**config.mk**
```make
export PLATFORM = asap7
export DESIGN_NAME = conv_window_mac
export DESIGN_NICKNAME = d
export VERILOG_FILES = /design/src/rtl/conv_window_mac.sv
export SDC_FILE = /design/constraint.sdc
export NUM_CORES = 2
export LEC_CHECK = 0
export BUFFER_PORTS_ARGS = -buffer_cell BUFx2_ASAP7_75t_R
export CELL_PAD_IN_SITES_DETAIL_PLACEMENT = 1
export CELL_PAD_IN_SITES_GLOBAL_PLACEMENT = 1
export CORE_MARGIN = 1
export CORE_UTILIZATION = 52
export CORNER = BC
export CTS_CLUSTER_SIZE = 10
export DETAILED_ROUTE_END_ITERATION = 16
export PLACE_DENSITY = 0.95
export SLEW_MARGIN = 30
export SYNTH_ARGS = -nofsm -noshare
export SYNTH_HDL_FRONTEND = slang
export SYNTH_SLANG_ARGS = --single-unit
```
**constraint.sdc**
```tcl
# times in ps, capacitances in fF
create_clock -name clk -period 790 [get_ports clk]
set_clock_uncertainty 20 [all_clocks]
set_input_delay 197.5 -clock clk [delete_from_list [all_inputs] [get_ports clk]]
set_output_delay 197.5 -clock clk [all_outputs]
set_load 2 [all_outputs]
```
**src/rtl/conv_window_mac.sv**
```systemverilog
// Convolution MAC: accepts one KxK window per cycle and emits one output pixel per window,
// through a product stage, a padded binary adder tree, a bias stage and a ReLU/shift/saturate register.
//
// state  | meaning
// IDLE   | no frame in progress, windows are dropped
// ACTIVE | accepting windows of the current frame
// DRAIN  | every window of the frame accepted, waiting for the last output

module conv_window_mac #(
    parameter int DATA_WIDTH   = 8,
    parameter int WEIGHT_WIDTH = 8,
    parameter int KERNEL_SIZE  = 3,
    parameter int ACC_WIDTH    = 32,
    parameter int IMG_WIDTH    = 6,
    parameter int IMG_HEIGHT   = 6,
    parameter int SHIFT        = 0
) (
    input  logic                                              clk,
    input  logic                                              rst_n,
    input  logic                                              frame_start,
    input  logic [KERNEL_SIZE*KERNEL_SIZE*DATA_WIDTH-1:0]     window_in,
    input  logic                                              window_valid,
    input  logic                                              weight_we,
    input  logic [$clog2(KERNEL_SIZE*KERNEL_SIZE)-1:0]        weight_addr,
    input  logic signed [WEIGHT_WIDTH-1:0]                    weight_data,
    input  logic signed [ACC_WIDTH-1:0]                       bias,
    output logic signed [ACC_WIDTH-1:0]                       acc_out,
    output logic [DATA_WIDTH-1:0]                             pixel_out,
    output logic                                              out_valid,
    output logic [$clog2(IMG_WIDTH)-1:0]                      out_x,
    output logic [$clog2(IMG_HEIGHT)-1:0]                     out_y,
    output logic                                              frame_done,
    output logic                                              busy
);

    localparam int TAPS   = KERNEL_SIZE * KERNEL_SIZE;
    localparam int ADDR_W = $clog2(TAPS);
    localparam int LEVELS = $clog2(TAPS);
    localparam int LAT    = LEVELS + 2;
    localparam int LEAVES = 1 << LEVELS;
    localparam int PROD_W = DATA_WIDTH + WEIGHT_WIDTH + 1;
    localparam int TOTAL  = IMG_WIDTH * IMG_HEIGHT;
    localparam int CNT_W  = $clog2(TOTAL);
    localparam int X_W    = $clog2(IMG_WIDTH);
    localparam int Y_W    = $clog2(IMG_HEIGHT);

    localparam logic [CNT_W-1:0]            LAST_IN = CNT_W'(TOTAL - 1);
    localparam logic [X_W-1:0]              LAST_X  = X_W'(IMG_WIDTH - 1);
    localparam logic [Y_W-1:0]              LAST_Y  = Y_W'(IMG_HEIGHT - 1);
    localparam logic signed [ACC_WIDTH-1:0] PIX_MAX = ACC_WIDTH'((1 << DATA_WIDTH) - 1);

    typedef enum logic [1:0] {
        IDLE   = 2'd0,
        ACTIVE = 2'd1,
        DRAIN  = 2'd2
    } state_t;

    state_t                         state;
    state_t                         state_nxt;
    logic                           accept;
    logic                           last_in;
    logic [CNT_W-1:0]               in_cnt;
    logic [CNT_W-1:0]               in_idx;
    logic signed [WEIGHT_WIDTH-1:0] weight [TAPS];
    logic signed [PROD_W-1:0]       prod [LEAVES];
    logic signed [ACC_WIDTH-1:0]    tree [LEVELS+1][LEAVES];
    logic [LAT-1:0]                 vld;
    logic signed [ACC_WIDTH-1:0]    acc_s;

    function automatic logic [DATA_WIDTH-1:0] relu_sat(input logic signed [ACC_WIDTH-1:0] a);
        logic signed [ACC_WIDTH-1:0] s;
        s = a >>> SHIFT;
        if (a[ACC_WIDTH-1])
            relu_sat = '0;
        else if (s > PIX_MAX)
            relu_sat = '1;
        else
            relu_sat = s[DATA_WIDTH-1:0];
    endfunction

    // frame_start counts as an open frame so its own window is the first of the new frame
    assign accept     = window_valid && (state == ACTIVE || frame_start);
    assign in_idx     = frame_start ? '0 : in_cnt;
    assign last_in    = accept && (in_idx == LAST_IN);
    assign frame_done = out_valid && (out_x == LAST_X) && (out_y == LAST_Y);
    assign busy       = (state != IDLE);

    always_ff @(posedge clk or negedge rst_n) begin
        if (!rst_n)
            state <= IDLE;
        else
            state <= state_nxt;
    end

    always_comb begin
        state_nxt = state;
        if (frame_start) begin
            state_nxt = last_in ? DRAIN : ACTIVE;
        end else begin
            case (state)
                ACTIVE:  if (last_in)    state_nxt = DRAIN;
                DRAIN:   if (frame_done) state_nxt = IDLE;
                default: ;
            endcase
        end
    end

    always_ff @(posedge clk or negedge rst_n) begin
        if (!rst_n)
            in_cnt <= '0;
        else if (accept)
            in_cnt <= last_in ? '0 : in_idx + 1'b1;
        else if (frame_start)
            in_cnt <= '0;
    end

    always_ff @(posedge clk or negedge rst_n) begin
        if (!rst_n) begin
            for (int k = 0; k < TAPS; k++)
                weight[k] <= '0;
        end else if (weight_we && ({1'b0, weight_addr} < (ADDR_W+1)'(TAPS))) begin
            weight[weight_addr] <= weight_data;
        end
    end

    // Tree is padded to a power of two; the padding leaves stay zero and fold away
    always_comb begin
        for (int k = 0; k < LEAVES; k++)
            prod[k] = '0;
        for (int k = 0; k < TAPS; k++)
            prod[k] = PROD_W'($signed({1'b0, window_in[(TAPS-k)*DATA_WIDTH-1 -: DATA_WIDTH]}))
                    * PROD_W'(weight[k]);
    end

    always_ff @(posedge clk or negedge rst_n) begin
        if (!rst_n) begin
            for (int l = 0; l <= LEVELS; l++)
                for (int i = 0; i < LEAVES; i++)
                    tree[l][i] <= '0;
            vld   <= '0;
            acc_s <= '0;
        end else begin
            vld <= frame_start ? LAT'(accept) : {vld[LAT-2:0], accept};
            if (accept)
                for (int i = 0; i < LEAVES; i++)
                    tree[0][i] <= ACC_WIDTH'(prod[i]);
            for (int l = 1; l <= LEVELS; l++)
                if (vld[l-1])
                    for (int i = 0; i < (LEAVES >> l); i++)
                        tree[l][i] <= tree[l-1][2*i] + tree[l-1][2*i+1];
            if (vld[LEVELS])
                acc_s <= tree[LEVELS][0] + bias;
        end
    end

    always_ff @(posedge clk or negedge rst_n) begin
        if (!rst_n) begin
            acc_out   <= '0;
            pixel_out <= '0;
            out_valid <= 1'b0;
        end else begin
            out_valid <= vld[LAT-1] && !frame_start;
            if (vld[LAT-1] && !frame_start) begin
                acc_out   <= acc_s;
                pixel_out <= relu_sat(acc_s);
            end
        end
    end

    always_ff @(posedge clk or negedge rst_n) begin
        if (!rst_n) begin
            out_x <= '0;
            out_y <= '0;
        end else if (frame_start) begin
            out_x <= '0;
            out_y <= '0;
        end else if (out_valid) begin
            if (out_x == LAST_X) begin
                out_x <= '0;
                out_y <= (out_y == LAST_Y) ? '0 : out_y + 1'b1;
            end else begin
                out_x <= out_x + 1'b1;
            end
        end
    end

endmodule
```
Yosys cells after proc, flatten, opt, wreduce, memory -nomap -nowiden
Cells that the tools add are included.
Storage, ports and cells
  flip-flop bits (word level): 625
  latch bits: 0
  RAM bits: 0
  ROM bits: 0
  input bits: 121
  output and inout port bits: 49
  logic and storage cells: 107
  memories kept: 0
Cells by class
  add/sub/neg operators: 12
  multiply operators: 9
  divide/modulo/power cells: 0
  $lt $le $gt $ge: 4
  equal/unequal tests: 7
  shift-type cells: 0
  multiplexer cells: 21
  bitwise operators: 1
  reduce and logical (&&, ||, !) cells: 15
Operators with widths (count)
  multiplier 9 x 8 -> 17 bit: 9
  adder 32 bit: 4
  adder 17 x 17 -> 18 bit: 4
  bitwise mux 72 bit: 1
  adder 32 x 17 -> 32 bit: 1
  demux 8 bit (select 4 bit): 1
  > comparator 32 x 9 -> 1 bit (second input constant): 1
  two-way mux 6 bit: 4
  two-way mux 8 bit: 3
  two-way mux 3 bit: 7
  two-way mux 2 bit: 4
  logical AND 1 bit: 7
  adder 3 x 1 -> 3 bit (second input constant): 2
  adder 6 x 1 -> 6 bit (second input constant): 1
  == test 3 bit (second input constant): 2
  == test 6 bit (second input constant): 1
  inequality test 3 bit (second input constant): 2
  nonzero test 2 bit: 3
  greater-or-equal comparator 5 bit (second input constant): 1
  < comparator 5 x 1 -> 1 bit (second input constant): 1
  inverter 4 -> 5 bit: 1
  < comparator 4 bit (second input constant): 1
  case mux 2 bit (2 select lines): 1
  AND reduction 3 bit: 1
  6 further kinds: 6

Longest topological paths before layout
  word-level depth: 7
  mapped depth: 24

Worst setup path after synthesis
Ideal clock, no wire load.
  kind: input-to-reg
  from: in window_in[52]
  to: reg tree[2477] (netlist name)
  library setup time: 14.7 ps
  arrival time: 666.5 ps
  required time: 755.3 ps
  setup slack: 88.8 ps
  cell stages on the path: 21
  path buffers: 1
  path through: BUFx2 -> AND2x2 -> XNOR2x2 -> FAx1 -> XOR2x2 -> FAx1 -> OR3x1 -> INVx1 -> FAx1 -> INVx1 -> FAx1 -> MAJx2 -> MAJx2 -> MAJx2 -> MAJx2 -> OA21x2 -> OA21x2 -> OR3x1 -> OA21x2 -> XNOR2x2 -> AO21x1
On the way
  word-level cells in the longest chain between the ends: 1
RTL lines
  start, declared: line 21  | input logic [KERNEL_SIZE*KERNEL_SIZE*DATA_WIDTH-1:0] window_in,
  multiplier 9 x 8 -> 17 bit: line 132  | * PROD_W'(weight[k]);
  end signal, assigned by index: line 146  | tree[0][i] <= ACC_WIDTH'(prod[i]);
  end signal, assigned by index: line 150  | tree[l][i] <= tree[l-1][2*i] + tree[l-1][2*i+1];
  end, declared: line 66  | logic signed [ACC_WIDTH-1:0] tree [LEVELS+1][LEAVES];
No other way between the ends.
A chain may end at the register's enable or synchronous reset.

Final worst setup path
  from: in window_in[67]
  to: reg tree[2542] (netlist name)
The elaborated chain is that of the path after synthesis.

==> flow_summary_export.csv <==
group,metric,value,unit
synthesis,async_reset_ff_share,100.0,%
outcome,status,"completed",
grt,first_global_vias,45980,
sta,finalSetupTns,0,ps
place,port_buffers,169,
critical_path,critical_path.max_stage_delay,84,ps
clock_network,postCtsSetupRepairBufs,0,
synthesis,cell_area_after_technology_mapping,704.8,sq um
synthesis,yosysSeqAreaShare,28.62,%
hold_path,worst_hold_startpoint,"tree[2274]",
route,routedWlPerCell,2.567,um
clock_network,tritoncts_clock_tree,"built",
critical_path,worst_path_cell_chain,"BUFx2, AND2x2, XNOR2x2, FAx1, NOR2x1, FAx1, INVx1, FAx1, MAJx2, MAJx2, MAJx2, MAJx2, MAJx2, OAI22x1, OA211x2, OR3x1, AND3x1, AOI21x1",
sta,timing.final.hold_violations,0,
sta,min_period_over_period,83.40,%
route,drc,0,
power_and_ir_drop,vdd_drop_max,6.945,mV
route,detail_route.iter0.violations,1090,
critical_path,startpoint_of_the_worst_slack_reg_to_reg_timing_path,"weight[48]",
final_layout,multi_input_comb_area,451.5,sq um
final_layout,register_area,201.7,sq um
critical_path,worst_ep_required_time,833,ps
synthesis,ys_seq_elements,532,
synthesis,yosysTopAreaCellShare,28.62,%
critical_path,cp.arrival,701,ps
floorplanning,chipWidth,38.81,um
critical_path,crit-reg2reg-capture,"tree[2477]",
flow_run,drv.max_cap_violation_count,0,
clock_network,h-tree-depth,2,
clock_network,cts_repair_resize_count,0,
sta,worst_slew_pin_slew,195.9,ps
hold_path,holdPathEnd,"tree[1890]",
grt,global_route_wire_length_before_repair,24910,um
sta,period_minus_slack,658.8,ps
sta,unrepaired_setup_endpoints_after_global_routing,"false",
final_layout,fraction_of_final_layout_cells_with_drive_strength_greater_than_1,39.46,%
clock_network,clkLatencyLatePin,86,ps
route,via_count,47100,
hold_path,worst_hold_path_type,"flop to flop",
sta,setup_viol,0,
grt,grt_usage,12.51,%
critical_path,worst_reg2reg_path_length_in_cells,21,
sta,highest_clock_rate,1518,MHz
place,place.gp.congestion,0.5801,
floorplanning,start_util,52.19,%
grt,globalRoute.totalOverflow,0,
place,detailedPlacementHpwl,11700,um
critical_path,cpMostUsedCell,"MAJx2_ASAP7_75t_R",
power_and_ir_drop,p_leak,482.1,nW
clock_network,cts_root_buffer,"BUFx8_ASAP7_75t_R",
power_and_ir_drop,p_per_area,17150,nW/um^2
final_layout,areaGrowthSynthToFinish,7.493,%
final_layout,n_fill_cell,9216,
sta,number_of_slew_limit_violations_in_the_final_report,0,
final_layout,final_common_cell,"INVx1_ASAP7_75t_R",
hold_path,min_path_cells,1,
critical_path,timing.setup.critical_path_class,"input port to flop",
clock_network,cts-buffers-inserted,59,
floorplanning,die_area,1507,sq um
clock_network,clk_pin_slew,10,ps
route,drt.antenna.violating_nets,0,
grt,largest_net_degree_at_the_start_of_global_routing,115,
clock_network,cts.sink_count,532,
route,wirelength,15920,um
clock_network,buffer_levels_on_the_longest_clock_path,3,
final_layout,mostFrequentLayoutCells,"772 x INVx1_ASAP7_75t_R, 532 x DFFASRHQNx1_ASAP7_75t_R, 532 x TIEHIx1_ASAP7_75t_R, 503 x AND2x2_ASAP7_75t_R, 444 x NAND2x1_ASAP7_75t_R",
final_layout,n_antenna_cell,0,
floorplanning,rows,136,
critical_path,timing.critical_path.fanout_max,10,
critical_path,worst_path_max_delay_cell,"FAx1_ASAP7_75t_R",
sta,fin_worst_hold_slack,15.14,ps
synthesis,netlist.top_cell.by_area,"DFFASRHQNx1_ASAP7_75t_R",
synthesis,number_of_different_library_cells_in_the_post_synthesis_netlist,45,
critical_path,setup.worst_path.end_class,"flop",
synthesis,synth_warnings,1,
floorplanning,floorplan.core_area,1350,sq um
route,viasPerCell,7.594,
floorplanning,ioPinCount,170,
critical_path,worst_setup_path_start_kind,"input port",
final_layout,nets,6348,
critical_path,regToRegSetupSlack,176,ps
synthesis,synthFlopType,"DFFASRHQNx1_ASAP7_75t_R",
sta,slew-limit-headroom,38.77,%
synthesis,avgSynthCellArea,0.1328,sq um
synthesis,synth_area_leaders,"DFFASRHQNx1_ASAP7_75t_R 29%, FAx1_ASAP7_75t_R 11%, XNOR2x2_ASAP7_75t_R 9.4%",
clock_network,holdBufCountCts,0,
route,dr.pass1.iters,4,
floorplanning,fp.dieH,38.81,um
synthesis,synthCells,5307,
cells in the mapped netlist, types with 5 or more instances:
cell type                count
AND2x2_ASAP7_75t_R         503
AND3x1_ASAP7_75t_R         129
AND4x1_ASAP7_75t_R          24
AND5x1_ASAP7_75t_R           9
AO211x2_ASAP7_75t_R          9
AO21x1_ASAP7_75t_R         219
AO221x1_ASAP7_75t_R          8
AO22x1_ASAP7_75t_R           9
AO31x2_ASAP7_75t_R           5
AOI211x1_ASAP7_75t_R         5
AOI21x1_ASAP7_75t_R         71
BUFx2_ASAP7_75t_R          237
DFFASRHQNx1_ASAP7_75t_R    532
FAx1_ASAP7_75t_R           368
INVx1_ASAP7_75t_R          776
MAJx2_ASAP7_75t_R          279
NAND2x1_ASAP7_75t_R        445
NOR2x1_ASAP7_75t_R         224
NOR3x1_ASAP7_75t_R          10
OA211x2_ASAP7_75t_R        108
OA21x2_ASAP7_75t_R         411
OA22x2_ASAP7_75t_R          15
OAI21x1_ASAP7_75t_R         54
OAI22x1_ASAP7_75t_R         17
OR2x2_ASAP7_75t_R           79
OR2x4_ASAP7_75t_R            6
OR3x1_ASAP7_75t_R           75
OR4x1_ASAP7_75t_R           25
XNOR2x2_ASAP7_75t_R        411
XOR2x2_ASAP7_75t_R         207
where the power goes:
part	total [W]	leakage (nW)	internal (W)	switching, W
Combinational	0.00968	399	0.00546	0.00421
Sequential	0.00220	64.0	0.00163	0.000577
Clock	0.00111	19.1	0.000674	0.000439
Total	0.0130	482	0.00776	0.00523
layout make-up:
cell class | instances | area share (%)
clock buffer | 59 | 2.402
clock inverter | 4 | 0.1771
inverter | 776 | 4.490
multi-input combinational | 3758 | 59.60
sequential | 532 | 26.62
tap | 341 | 1.313
tie | 532 | 3.072
timing repair buffer | 200 | 2.329
worst max path at each step:
stage	slack, ps	startpoint	end	depth (start not counted)
finish	131	window_in[67]	tree[2542]	18
global route	119	window_in[67]	tree[2542]	18
CTS	139	window_in[67]	tree[2542]	18
detailed placement	62	window_in[52]	tree[2477]	21
global placement	68	window_in[51]	tree[2477]	21
floorplan	89	window_in[52]	tree[2477]	21
per-layer routing:
layer,routed length [um],track usage [%]
M2,5109,27.16
M3,8911,28.91
M4,1587,2.438
M5,312,1.856
M6,0,0
M7,0,0
metrics by stage:
step | power (W) | instance area [sq um] | worst slack (ps) | cells | util [%]
2_1_floorplan | 0.01092 | 728.0 | 88.77 | 5838 | -
3_3_place_gp | 0.01154 | 734.8 | 68.26 | 6128 | 54.42
3_5_place_dp | 0.01177 | 736.4 | 62.46 | 6133 | 54.53
4_1_cts | 0.01298 | 755.9 | 138.8 | 6196 | 55.98
5_1_grt | 0.01339 | 757.6 | 118.8 | 6202 | 56.10
6_report | 0.01299 | 757.6 | 131.2 | 6202 | 56.10
kinds of logic (layout without fill, tap and decap cells):
| family | count (synthesis) | after routing | synth area share (%) |
|---|---|---|---|
| other cells | 1 | 532 | 0.006206 |
| xor+xnor | 621 | 621 | 14.14 |
| compound gates | 952 | 952 | 14.64 |
| flops | 532 | 532 | 28.62 |
| simple gates | 1538 | 1538 | 19.42 |
| fa+ha+maj | 647 | 647 | 15.85 |
| buf+inv | 1016 | 1039 | 7.323 |
state kept, by name, summed over array words and instances (netlist names):
register   flops
out_valid      1
state          2
pixel_out      8
out_y          3
out_x          3
acc_s         32
in_cnt         6
vld            6
weight        72
acc_out       32
tree         367
critical path: cells and delay by family:
kind                     cells  cell delay, ps
adder cells (fa/ha/maj)      8             293
AND/OR/NAND/NOR              4              84
AO/OA/AOI/OAI                3              55
buffers and inverters        2              41
XOR/XNOR                     1              27
(Power assumes the default switching activity.)
